$ cat src/rtl/datapath_pkg.sv
// Shared word type and ALU opcode constants for the datapath slice.
// Optional rotate support is selected with DATAPATH_ROTATE_EN.
package datapath_pkg;

    typedef logic [31:0] word_t;
    typedef logic [4:0]  alu_op_t;

    localparam alu_op_t OP_ADD  = 5'b00000;
    localparam alu_op_t OP_SUB  = 5'b00001;
    localparam alu_op_t OP_AND  = 5'b00010;
    localparam alu_op_t OP_OR   = 5'b00011;
    localparam alu_op_t OP_SHR  = 5'b00100;
    localparam alu_op_t OP_SHL  = 5'b00101;
    localparam alu_op_t OP_SHRA = 5'b00110;
    localparam alu_op_t OP_ROR  = 5'b00111;
    localparam alu_op_t OP_ROL  = 5'b01000;
    localparam alu_op_t OP_NEG  = 5'b01001;
    localparam alu_op_t OP_NOT  = 5'b01010;

endpackage

$ cat src/rtl/datapath_alu.sv
// Combinational ALU: A comes from Y, B from the bus; IncPC forces PC+1.
// ror/rol exist only when DATAPATH_ROTATE_EN is defined, otherwise they yield zero.
import datapath_pkg::*;

module datapath_alu (
    input  logic [31:0] a_i,
    input  logic [31:0] b_i,
    input  logic [4:0]  op_i,
    input  logic        inc_pc_i,
    input  logic [31:0] pc_i,
    output logic [31:0] result_o
);

    logic [4:0] amt;
    assign amt = b_i[4:0];

`ifdef DATAPATH_ROTATE_EN
    // Rotates fall out of shifting a doubled copy of A.
    logic [63:0] dbl;
    logic [63:0] dbl_r;
    logic [63:0] dbl_l;
    assign dbl   = {a_i, a_i};
    assign dbl_r = dbl >> amt;
    assign dbl_l = dbl << amt;
`endif

    always_comb begin
        result_o = 32'h0;
        if (inc_pc_i) begin
            result_o = pc_i + 32'd1;
        end else begin
            case (op_i)
                OP_ADD:  result_o = a_i + b_i;
                OP_SUB:  result_o = a_i - b_i;
                OP_AND:  result_o = a_i & b_i;
                OP_OR:   result_o = a_i | b_i;
                OP_SHR:  result_o = a_i >> amt;
                OP_SHL:  result_o = a_i << amt;
                OP_SHRA: result_o = $unsigned($signed(a_i) >>> amt);
`ifdef DATAPATH_ROTATE_EN
                OP_ROR:  result_o = dbl_r[31:0];
                OP_ROL:  result_o = dbl_l[63:32];
`endif
                OP_NEG:  result_o = 32'h0 - b_i;
                OP_NOT:  result_o = ~b_i;
                default: result_o = 32'h0;
            endcase
        end
    end

endmodule

$ cat src/rtl/datapath.sv
// Single-bus datapath: eight 32-bit registers, priority bus mux and ALU into ZLO.
// Build with DATAPATH_ROTATE_EN to enable the ALU rotate operations.
import datapath_pkg::*;

module datapath (
    input  logic        Clock,
    input  logic        Clear,
    input  logic [31:0] MData_In,
    input  logic [4:0]  CONTROL,
    input  logic        IncPC,
    input  logic        Read,
    input  logic        PC_Out,
    input  logic        MDR_Out,
    input  logic        ZLO_Out,
    input  logic        R2_Out,
    input  logic        PC_In,
    input  logic        MDR_In,
    input  logic        MAR_In,
    input  logic        IR_In,
    input  logic        Y_In,
    input  logic        ZLO_In,
    input  logic        R2_In,
    input  logic        R5_In,
    output logic [31:0] BusMux_Out,
    output logic [31:0] MAR_Q
);

    word_t pc_q, mar_q, mdr_q, ir_q, y_q, zlo_q, r2_q, r5_q;
    word_t pc_d, mar_d, mdr_d, ir_d, y_d, zlo_d, r2_d, r5_d;
    word_t bus;
    word_t alu_result;

    // Fixed priority keeps the bus defined when several drivers are enabled.
    always_comb begin
        bus = 32'h0;
        if (PC_Out)       bus = pc_q;
        else if (MDR_Out) bus = mdr_q;
        else if (ZLO_Out) bus = zlo_q;
        else if (R2_Out)  bus = r2_q;
    end

    datapath_alu u_alu (
        .a_i      (y_q),
        .b_i      (bus),
        .op_i     (CONTROL),
        .inc_pc_i (IncPC),
        .pc_i     (pc_q),
        .result_o (alu_result)
    );

    always_comb begin
        pc_d  = PC_In  ? bus : pc_q;
        mar_d = MAR_In ? bus : mar_q;
        mdr_d = MDR_In ? (Read ? MData_In : bus) : mdr_q;
        ir_d  = IR_In  ? bus : ir_q;
        y_d   = Y_In   ? bus : y_q;
        zlo_d = ZLO_In ? alu_result : zlo_q;
        r2_d  = R2_In  ? bus : r2_q;
        r5_d  = R5_In  ? bus : r5_q;
    end

    // Clear wins over every load enable in the same cycle.
    always_ff @(posedge Clock) begin
        if (Clear) begin
            pc_q  <= '0;
            mar_q <= '0;
            mdr_q <= '0;
            ir_q  <= '0;
            y_q   <= '0;
            zlo_q <= '0;
            r2_q  <= '0;
            r5_q  <= '0;
        end else begin
            pc_q  <= pc_d;
            mar_q <= mar_d;
            mdr_q <= mdr_d;
            ir_q  <= ir_d;
            y_q   <= y_d;
            zlo_q <= zlo_d;
            r2_q  <= r2_d;
            r5_q  <= r5_d;
        end
    end

    assign BusMux_Out = bus;
    assign MAR_Q      = mar_q;

endmodule

$ cat config.mk
export PLATFORM = asap7
export DESIGN_NAME = datapath
export DESIGN_NICKNAME = d
export VERILOG_FILES = /design/src/rtl/datapath_pkg.sv /design/src/rtl/datapath_alu.sv /design/src/rtl/datapath.sv
export SDC_FILE = /design/constraint.sdc
export NUM_CORES = 1
export LEC_CHECK = 0
export BUFFER_PORTS_ARGS = -buffer_cell BUFx2_ASAP7_75t_R
export CAP_MARGIN = 5
export CORE_MARGIN = 2
export CORE_UTILIZATION = 50
export CORNER = TC
export CTS_CLUSTER_SIZE = 40
export DETAILED_ROUTE_END_ITERATION = 8
export PLACE_DENSITY = 0.72
export SLEW_MARGIN = 5
export SYNTH_ARGS = -nofsm -noshare
export SYNTH_HDL_FRONTEND = slang
export SYNTH_SLANG_ARGS = --single-unit
$ cat constraint.sdc
# times in ps, capacitances in fF
create_clock -name Clock -period 705 [get_ports Clock]
set_input_delay 211.5 -clock Clock [delete_from_list [all_inputs] [get_ports Clock]]
set_output_delay 211.5 -clock Clock [all_outputs]
set_load 10 [all_outputs]
### Word level (Yosys, flattened, before mapping)

Index checks and enable logic that the tools add are counted.

* register bits after elaboration: 192
* word-level logic and storage cells: 32
* input bits: 53

* shift operators: 3
* bitwise gates (word level): 3
* add/subtract/negate cells: 4
* muxes and demuxes: 7
* reductions and logical operators: 1
* equality and inequality tests: 8

Operators by type and width (number)
* $pmux 32 s9: 1
* $mux 32: 6
* $add 32x1->32 const B: 1
* $add 32x32->32: 1
* $and 32x32->32: 1
* $not 32->32: 1
* $or 32x32->32: 1
* $shl 32x5->32: 1
* $shr 32x5->32: 1
* $sshr 32x5->32: 1
* $sub 1x32->32 const A: 1
* $sub 32x32->32: 1
* $eq 5x3->1 const B: 3
* $eq 5x2->1 const B: 2
* $eq 5x4->1 const B: 2
* $eq 5x1->1 const B: 1
* $logic_not 5->1: 1

### Logic depth before layout (Yosys ltp)

Gate-level depths: netlist (run 1).

* depth after elaboration: 7
* gate-level depth with buffers: 19
* gate-level depth less buffers: 14

### By module

A second synthesis (run 1) with hierarchy kept.

* cell total of the unflattened synthesis: 2866
* area, all modules: 317.829 um^2

By module, submodules not included
* datapath_alu: cells each 1840, instances 1, area an instance 187.674 um^2
* datapath: cells each 1026, instances 1, area an instance 130.156 um^2

### Worst setup path after synthesis (run 1)

OpenSTA, ideal clock, no wires.

* kind: input-to-reg
* start: input port PC_Out
* end: register zlo_q[28]
* buffers on the path: 5
* stages on the path: 19
* slack: -76.8 ps
* arrival time: 764.3 ps
* path through: BUFx6f -> OR2x6 -> BUFx4f -> AO221x1 -> NAND2x2 -> INVx2 -> BUFx2 -> BUFx2 -> BUFx2 -> FAx1 -> INVx1 -> AO221x1 -> AND4x1 -> OA211x2 -> OR3x1 -> AO221x1 -> XOR2x2 -> AO211x2 -> OA21x2

* word-level cells in the longest chain between the ends: 4

Ends and longest elaborated chain
* from (decl): RTL line datapath.sv:12 `input logic PC_Out,`
* $mux 32 (*): RTL line datapath.sv:36 `if (PC_Out) bus = pc_q;`
* named net BusMux_Out[1]: RTL line datapath.sv:24 `output logic [31:0] BusMux_Out,`
* $sub 1x32->32, or another cell as far along: RTL line datapath_alu.sv:44 `OP_NEG: result_o = 32'h0 - b_i;`
* $pmux 32 s9 (*): RTL line datapath_alu.sv:32 `case (op_i)`
* $mux 32 (*): RTL line datapath_alu.sv:29 `if (inc_pc_i) begin`
* to (signal assigned): RTL line datapath.sv:79 `zlo_q <= zlo_d;`
* to (decl): RTL line datapath.sv:28 `word_t pc_q, mar_q, mdr_q, ir_q, y_q, zlo_q, r2_q, r5_q;`

The timed path passes the listed nets; every way through them passes the cells marked *.
A chain may end at the register's enable or synchronous reset.

### Worst setup path after layout (run 1)

* start: input port MDR_Out
* end: output port BusMux_Out[4]

* word-level cells in the longest chain between the ends: 2

Ends and longest elaborated chain
* from (decl): RTL line datapath.sv:13 `input logic MDR_Out,`
* $mux 32: RTL line datapath.sv:37 `else if (MDR_Out) bus = mdr_q;`
* $mux 32: RTL line datapath.sv:36
* to (decl): RTL line datapath.sv:24

Every way passes these cells.

==> results of run 1 <==
[worst max-delay path, cell delays in order]
cell,delay [ps]
BUFx2,24
OR2x6,47
AO221x1,62
NAND2x1,44
INVx1,39
BUFx2,48
[flip-flops by register name (all words and copies together) (netlist names)]
register  flops
y_q          32
zlo_q        32
mdr_q        32
pc_q         32
r2_q         32
MAR_Q        32
[metrics by stage]
step | util (%) | cells
3_5_place_dp | 55.88 | 3374
2_1_floorplan | - | 2895
4_1_cts | 57.27 | 3406
5_1_grt | 57.27 | 3406
6_report | 57.27 | 3406
3_3_place_gp | 55.88 | 3374
[layout make-up]
class	instances	area, um2	share of cell area [%]
timing repair buffer	503	45.82	12.32
tap	236	6.882	1.850
clock inverter	10	2.464	0.6623
multi-input combinational	2273	246.6	66.29
inverter	170	7.742	2.081
sequential	192	55.99	15.05
clock buffer	22	6.532	1.756
[final timing paths]
path / slack [ps] / startpoint / cells past startpoint / endpoint
worst min-delay path: 60 / mdr_q[18] / 1 / mdr_q[18]
worst max register to register: 137 / pc_q[1] / 14 / zlo_q[24]
worst max-delay path: 5 / MDR_Out / 6 / BusMux_Out[4]
worst min register to register: 60 / mdr_q[18] / 1 / mdr_q[18]
[per-layer routing]
layer	wire, um	global-route usage, %	vias to the layer above
M7	6	0.06264	-
M6	12	0.02047	4
M5	395	3.364	12
M4	2154	6.263	374
M3	5385	29.32	3349
M2	3441	32.29	17070
M1	-	-	11240
[where the power goes]
| part | leakage (uW) | total (uW) | switching [uW] | internal [uW] |
|---|---|---|---|---|
| Clock | 0.0119 | 368 | 160 | 208 |
| Sequential | 0.0435 | 389 | 36.9 | 352 |
| Combinational | 0.268 | 830 | 429 | 401 |
| Total | 0.323 | 1590 | 626 | 962 |
[timing repair]
action	in CTS	in global routing
hold buffers	0	0
hold endpoints to repair	0	0
resized for setup	0	1
endpoints found under the setup margin	0	1
[cells by family (layout without fill, tap and decap cells)]
family	count (synthesis)	after routing
XOR/XNOR	105	105
adder cells (fa/ha/maj)	36	36
AO/OA/AOI/OAI	1121	1121
AND/OR/NAND/NOR	1011	1011
buffers and inverters	430	705
flip-flops	192	192
[cell usage in the layout, fill, tap and decap left out, types with 20 or more instances in the layout]
| cell | count |
|---|---|
| AO221x1 | 81 |
| AND4x1 | 27 |
| NAND2x1 | 304 |
| OA31x2 | 20 |
| XNOR2x2 | 82 |
| AOI221x1 | 28 |
| BUFx2 | 111 |
| AND2x2 | 117 |
| AOI211x1 | 42 |
| AO21x1 | 242 |
| MAJx2 | 34 |
| OAI21x1 | 60 |
| DFFHQNx1 | 192 |
| AND3x1 | 98 |
| BUFx3 | 342 |
| OA21x2 | 215 |
| OA211x2 | 311 |
| AOI21x1 | 33 |
| BUFx6f | 45 |
| OR3x1 | 218 |
| OR4x1 | 60 |
| INVx1 | 153 |
| OR2x2 | 73 |
| NOR2x1 | 73 |
==> flow_summary.yaml, run 1 <==
drt:
  vias_per_cell: 9.408
  dr.first_iter.drc_count: 976
  drcViolationCount: 0
  drtPass1Iterations: 6
  drt-total-wl_um: 11400
  vias: 32040
  postRouteAntennaNets: 0
  post_drt_wl_per_cell_um: 3.346
timing:
  rsz0062_at_grt: "false"
  tns_ps: 0
  relSlewSlack_pct: 28.21
  hold_ws_ps: 60.10
  worst_slew_pin_slew_ps: 229.7
  skew_ps: 19.69
  period_minus_slack_ps: 699.7
  final-max-slew-violation-count: 0
  setup_viol: 0
  fin_crit_sh_pct: 99.24
  hold_viol: 0
  fmax_mhz: 1429
  layout_setup_ws_ps: 5.326
clock_network:
  clk_latency_ps: 95
  cts_setup_buffers: 0
  numCtsBuffers: 17
  clock-sinks: 192
  cts_tree: "built"
  cts_max_level: 4
  clk_pin_slew_ps: 16
  root_buffer: "BUFx8"
  clock_path_buffers: 2
final_layout:
  fin_area_um2: 372.0
  final_nets: 3212
  antenna_cells: 0
  nFillCells: 3343
  area_growth_pct: 12.85
  drive_gt1_share_pct: 46.56
global_route:
  grt_pass1_vias: 27150
  grt_overflow: 0
  grt_usage_pct: 14.64
  grt_pass1_wl_um: 16260
  grt_max_degree: 83
synthesis:
  synth-compound-area-share_pct: 40.40
  synth-adder-area-share_pct: 1.477
  ys_ff_latch: 192
  synth_comb_area_leader: "compound AO/OA/AOI/OAI gates"
  postSynthCellCount: 2895
  syn_nets: 2950
  synth_area_um2: 329.7
  synth_xor_xnor_area_share_pct: 5.126
  yosys.area.top_type: "DFFHQNx1"
  synthArstFlopShare_pct: 0
  ys.flop_type: "DFFHQNx1"
  ys_seq_area_share_pct: 16.98
  post_synth_and_or_nand_nor_area_fraction_pct: 27.78
  synthTopCellsByArea: "DFFHQNx1, OA211x2, NAND2x1"
  synth_top_area_share_pct: 16.98
  yosysWarnings: 1
  synthTopCellsByCount: "OA211x2, NAND2x1, AO21x1, BUFx2, OR3x1"
  synth.avg_cell_area_um2: 0.1139
  synth.most_common_cell: "OA211x2"
  ys_types: 47
power_and_ir_drop:
  p_leak_uw: 0.3231
  vdd_drop_max_uv: 2241
  totalPowerFinal_uw: 1588
  p_per_area_nw_per_um2: 4267
placement:
  post-place-ws_ps: -11.36
  placedInstanceArea_um2: 363.0
  dp_hpwl_um: 8848
  gp_congestion: 0.7076
  io_buffers: 114
run_status:
  outcome: "finished, final reports clean"
die:
  die_h_um: 29.68
  die-area_um2: 880.8
  io_pins: 117
  start_util_pct: 50.75
  rows: 94
  dieWidth_um: 29.68
  core_um2: 649.6
worst_setup_path:
  worstSetupPathType: "in2out"
  required_ps: 494
  cp-start-kind: "primary input"
  crit_fanout: 25
  end_kind: "primary output"
  crit_arrival_ps: 488
hold_path:
  hold_path_class: "reg2reg"
run:
  maxCapViolCount: 0
No activity file was read; power rests on OpenSTA's default activity.
==> run 2, diff against run 1 <==
- PLACE_DENSITY: 0.72 -> 0.76
- SYNTH_HIERARCHICAL: default -> 1
- SYNTH_MINIMUM_KEEP_SIZE: default -> 0
==> flow_summary.yaml, run 2 <==
drt:
  vias_per_cell: 8.564
  drcViolationCount: 0
  drtPass1Iterations: 5
  dr.first_iter.drc_count: 987
  wl_m3_um: 4654
  postRouteAntennaNets: 0
  vias: 28710
  post_drt_wl_per_cell_um: 2.779
  drt-total-wl_um: 9318
  wl_m2_um: 3006
  m4_length_um: 1358
synthesis:
  synth_area_um2: 317.8
  ys_seq_area_share_pct: 17.62
  ys.flop_type: "DFFHQNx1"
  synth.avg_cell_area_um2: 0.1109
  postSynthCellCount: 2866
  ys_types: 49
  synthTopCellsByCount: "AO21x1, INVx1, BUFx2, AOI21x1, DFFHQNx1"
  synthTopCellsByArea: "DFFHQNx1, AO21x1, AOI21x1"
  synthArstFlopShare_pct: 0
  yosysWarnings: 33
  yosys.area.top_type: "DFFHQNx1"
  synth.most_common_cell: "AO21x1"
  synth_top_area_share_pct: 17.62
  syn_nets: 2920
  ys_ff_latch: 192
final_layout:
  fin_util_pct: 57.51
  final_nets: 3163
  layout_commonest_cell: "AO21x1"
  antenna_cells: 0
  nFillCells: 3099
  fin_area_um2: 358.7
  final_cell_mix: "AO21x1, BUFx3, INVx1"
  drive_gt1_share_pct: 43.34
  area_growth_pct: 12.86
  final_cells: 3353
global_route:
  grt_overflow: 0
  grt_usage_pct: 12.44
  grt_pass1_vias: 25380
  grt_pass1_wl_um: 13870
  grt_max_degree: 116
clock_network:
  clk_pin_slew_ps: 15
  clock-sinks: 192
  hold_buffers: 0
  numCtsBuffers: 17
  cts_max_level: 4
  clk_latency_ps: 82
  root_buffer: "BUFx8"
  clock_path_buffers: 2
  cts_tree: "built"
timing:
  hold_viol: 0
  skew_ps: 9.143
  period_minus_slack_ps: 703.5
  setup_viol: 0
  tns_ps: 0
  rsz0062_at_grt: "false"
  worst_slew_pin_slew_ps: 282.2
  final-max-slew-violation-count: 0
  fin_crit_sh_pct: 99.78
  relSlewSlack_pct: 11.80
  fmax_mhz: 1422
power_and_ir_drop:
  p_per_area_nw_per_um2: 4315
  totalPowerFinal_uw: 1548
  vdd_drop_max_uv: 2928
  p_leak_uw: 0.3145
placement:
  dp_hpwl_um: 7404
  placedInstanceArea_um2: 348.6
  dp.cells: 3317
  gp_congestion: 0.6749
  io_buffers: 114
worst_setup_path:
  end_kind: "flip-flop"
  crit_fanout: 11
  required_ps: 766
  crit_arrival_ps: 764
  worstSetupPathType: "in2reg"
  cp-start-kind: "primary input"
die:
  core_um2: 623.7
  dieWidth_um: 29.21
  die-area_um2: 853.3
  die_h_um: 29.21
  rows: 92
  io_pins: 117
  start_util_pct: 50.96
hold_path:
  hold_path_class: "reg2reg"
run:
  maxCapViolCount: 0
run_status:
  outcome: "finished, final reports clean"
==> run 2: cell count changes after synthesis, sizes merged, moves of 38 or more <==
cell,change
AOI21,+174
OA211,-158
NAND2,-151
AO21,+143
OR3,-134
INV,+98
AND2,+69
OA21,-52
NOR2,+41
OR4,-38
==> run 2: per-stage QoR <==
| stage | hold slack (ps) | worst slack, ps |
|---|---|---|
| CTS | 65.52 | 0.6709 |
| finish | 65.48 | 1.540 |
| floorplan | 63.43 | -95.54 |
| detailed placement | 65.12 | -75.36 |
| global placement | 64.87 | -69.75 |
| global route | 67.34 | 0.9316 |
==> run 2: cell type report <==
cell class	instances	area, um2	area share [%]
multi-input combinational	2115	228.2	63.61
sequential	192	55.99	15.61
timing repair buffer	515	45.75	12.76
inverter	268	12.87	3.589
tap	231	6.736	1.878
clock buffer	20	6.299	1.756
clock inverter	12	2.872	0.8007
==> run 2: cells by family (layout without fill, tap and decap cells) <==
| logic type | count (synthesis) | in the layout | synth area share (%) |
|---|---|---|---|
| XOR/XNOR | 132 | 132 | 6.670 |
| AO/OA/AOI/OAI | 1165 | 1165 | 41.01 |
| buffers and inverters | 559 | 815 | 10.65 |
| adder cells (fa/ha/maj) | 37 | 37 | 1.551 |
| flip-flops | 192 | 192 | 17.62 |
| AND/OR/NAND/NOR | 781 | 781 | 22.51 |
==> run 2: path summary, 6_finish.rpt <==
| check | slack, ps | cells after the start | to | start |
|---|---|---|---|---|
| min reg2reg | 65 | 2 | r2_q[16] | r2_q[16] |
| min | 65 | 2 | r2_q[16] | r2_q[16] |
| max reg2reg | 107 | 17 | zlo_q[22] | y_q[0] |
| max | 2 | 19 | zlo_q[31] | R2_Out |
==> run 2: repair_timing <==
action	CTS	global route
pin swaps	1	13
resized for setup	4	16
endpoints found under the setup margin	2	19
setup buffers	0	4
==> run 2: where the power goes <==
part | internal [uW] | leakage (uW) | total [uW] | switching, uW
clock | 205 | 0.0120 | 358 | 153
combinational | 390 | 0.259 | 821 | 431
sequential | 353 | 0.0435 | 368 | 15.2
total | 948 | 0.314 | 1550 | 600
==> run 2: worst max-delay path, cell delays in order <==
cell      delay [ps]
BUFx2             16
INVx3             13
BUFx3             29
OR3x1             31
AO221x2           45
INVx8             13
INVx1             22
OR5x1             43
OA211x2           42
OA211x2           41
AO211x2           32
AOI221x1          37
AND4x2            50
NOR2x1            15
AO221x1           36
OA22x2            29
NAND2x1           14
OA21x2            26
NOR2x1             9
==> run 2: per-layer routing <==
metal | part of all wire (%) | global-route usage [%]
M2 | 32 | 27.55
M4 | 15 | 3.369
M6 | 0 | 0
M7 | 0.075 | 0.09121
M3 | 50 | 26.46
M5 | 3.1 | 2.554
==> run 3, diff against run 2 <==
- ABC_AREA: default -> 1
- BUFFER_PORTS_ARGS: -buffer_cell BUFx2_ASAP7_75t_R -> default
- CELL_PAD_IN_SITES_DETAIL_PLACEMENT: default -> 0
- CELL_PAD_IN_SITES_GLOBAL_PLACEMENT: default -> 1
- CORE_UTILIZATION: 50 -> 46
- DONT_BUFFER_PORTS: default -> 1
- PLACE_DENSITY: 0.76 -> 0.85
==> flow_summary.yaml, run 3 <==
worst_setup_path:
  end_kind: "primary output"
  cp-start-kind: "primary input"
  r2r_start: "zlo_q[4]"
  worstSetupPathType: "in2out"
  ff2ff_setup_slack_ps: 199
  crit_arrival_ps: 466
  required_ps: 494
  crit_fanout: 50
  rr_endpoint: "zlo_q[26]"
  reg2reg_depth: 16
power_and_ir_drop:
  vdd_drop_max_uv: 2459
  p_leak_uw: 0.3003
  totalPowerFinal_uw: 1407
  p_per_area_nw_per_um2: 3904
placement:
  gp_congestion: 0.6637
  dp_hpwl_um: 8838
  placedInstanceArea_um2: 350.2
  io_buffers: 0
clock_network:
  numCtsBuffers: 17
  cts_resized: 0
  cts_max_level: 4
  hold_buffers: 0
  clk_latency_ps: 100
  clock_path_buffers: 2
  cts_tree: "built"
  root_buffer: "BUFx8"
  clock-sinks: 192
  clk_pin_slew_ps: 17
  cts_setup_buffers: 0
timing:
  fin_crit_sh_pct: 96.14
  skew_ps: 28.04
  period_minus_slack_ps: 677.8
  final-max-slew-violation-count: 0
  hold_viol: 0
  hold_ws_ps: 65.82
  rsz0062_at_grt: "false"
  fmax_mhz: 1475
  setup_viol: 0
  relSlewSlack_pct: 18.60
  worst_slew_pin_slew_ps: 260.5
  tns_ps: 0
hold_path:
  holdCritStartpoint: "r2_q[24]"
  hold_end: "r2_q[24]"
  hold_path_class: "reg2reg"
  hold_depth: 2
drt:
  wl_m3_um: 5101
  vias_per_cell: 8.319
  vias: 29160
  wl_m2_um: 3949
  drt-total-wl_um: 10910
  m4_length_um: 1623
  dr.first_iter.drc_count: 593
  drtPass1Iterations: 4
  postRouteAntennaNets: 0
  post_drt_wl_per_cell_um: 3.114
  drcViolationCount: 0
global_route:
  grt_max_degree: 162
  grt_pass1_vias: 24030
  grt_overflow: 0
  grt_pass1_wl_um: 15370
  grt_usage_pct: 12.74
die:
  io_pins: 117
  die-area_um2: 989.6
  start_util_pct: 46.45
  die_h_um: 31.46
  dieWidth_um: 31.46
  rows: 101
  core_um2: 746.6
final_layout:
  area_growth_pct: 3.935
  nFillCells: 4285
  antenna_cells: 0
  final_nets: 3293
  final_cell_mix: "AOI21x1, INVx1, AO21x1"
  fin_area_um2: 360.5
  layout_commonest_cell: "AOI21x1"
  drive_gt1_share_pct: 20.82
  fin_util_pct: 48.28
synthesis:
  yosysWarnings: 33
  synth.most_common_cell: "AOI21x1"
  ys_seq_area_share_pct: 16.14
  postSynthCellCount: 3270
  synth_area_um2: 346.8
  ys_ff_latch: 192
  ys.flop_type: "DFFHQNx1"
  syn_nets: 3324
  synthArstFlopShare_pct: 0
  ys_types: 47
  synth.avg_cell_area_um2: 0.1061
  yosys.area.top_type: "AOI21x1"
  synthTopCellsByArea: "AOI21x1, DFFHQNx1, AO21x1"
  synthTopCellsByCount: "AOI21x1, INVx1, AO21x1, NAND2x1, NOR2x1"
  synth_top_area_share_pct: 17.86
run_status:
  outcome: "finished, final reports clean"
run:
  maxCapViolCount: 0
-- run 3: changes by cell type in the layout (fill, tap and decap cells not counted), moves of 109 or more --
cell / before / now
BUFx3: 369 / 125
AOI21x1: 207 / 531
INVx1: 239 / 447
NOR2x1: 112 / 252
BUFx2: 109 / 0
OA211x2: 153 / 8
NAND2x1: 160 / 314
OAI21x1: 42 / 233
-- run 3: per-layer routing --
layer	track usage, %	share of wire, %
M7	0	0
M6	0	0.037
M5	2.033	2.2
M4	5.311	15
M3	24.93	47
M2	29.76	36
-- run 3: report_power, final --
part / internal [uW] / leakage [uW] / total, uW / switching (uW)
registers: 349 / 0.0435 / 364 / 15.2
clock network: 211 / 0.0129 / 385 / 174
logic: 223 / 0.244 / 658 / 435
total: 783 / 0.300 / 1410 / 624
-- run 3: worst max path at each step --
stage / start / slack, ps / to
6_report: ZLO_Out / 27 / BusMux_Out[3]
5_1_grt: ZLO_Out / 28 / BusMux_Out[3]
2_1_floorplan: R2_Out / 10 / zlo_q[20]
3_3_place_gp: ZLO_Out / 18 / zlo_q[26]
4_1_cts: ZLO_Out / 50 / BusMux_Out[2]
3_5_place_dp: ZLO_Out / 13 / zlo_q[30]
-- run 3: critical path, cell delays in order --
cell and delay [ps]:
INVx8 28, NAND3x1 32, AOI21x1 21, NOR2x2 19, INVx3 16, BUFx10 33
BUFx3 50
-- run 3: final cells by class --
type	count	area (um2)	share of cell area, %
inverters	492	22.38	6.209
repair buffers	141	13.68	3.794
clock buffers	19	6.182	1.715
clock inverters	13	4.039	1.120
flip-flops and latches	192	55.99	15.53
well taps	253	7.377	2.047
multi-input cells	2395	250.8	69.58
-- run 3: through the flow --
stage / setup slack (ps) / cells
5_1_grt: 27.81 / 3505
4_1_cts: 50.05 / 3505
2_1_floorplan: 9.524 / 3270
3_3_place_gp: 18.38 / 3473
3_5_place_dp: 13.44 / 3473
6_report: 27.23 / 3505
-- run 3: logic make-up (layout without fill, tap and decap cells) --
| logic type | count (synthesis) | count (layout) | synth area share [%] |
|---|---|---|---|
| compound gates | 1311 | 1311 | 40.96 |
| fa+ha+maj | 2 | 2 | 0.09669 |
| simple gates | 1017 | 1017 | 28.25 |
| buf+inv | 683 | 665 | 11.54 |
| flops | 192 | 192 | 16.14 |
| xor+xnor | 65 | 65 | 3.010 |
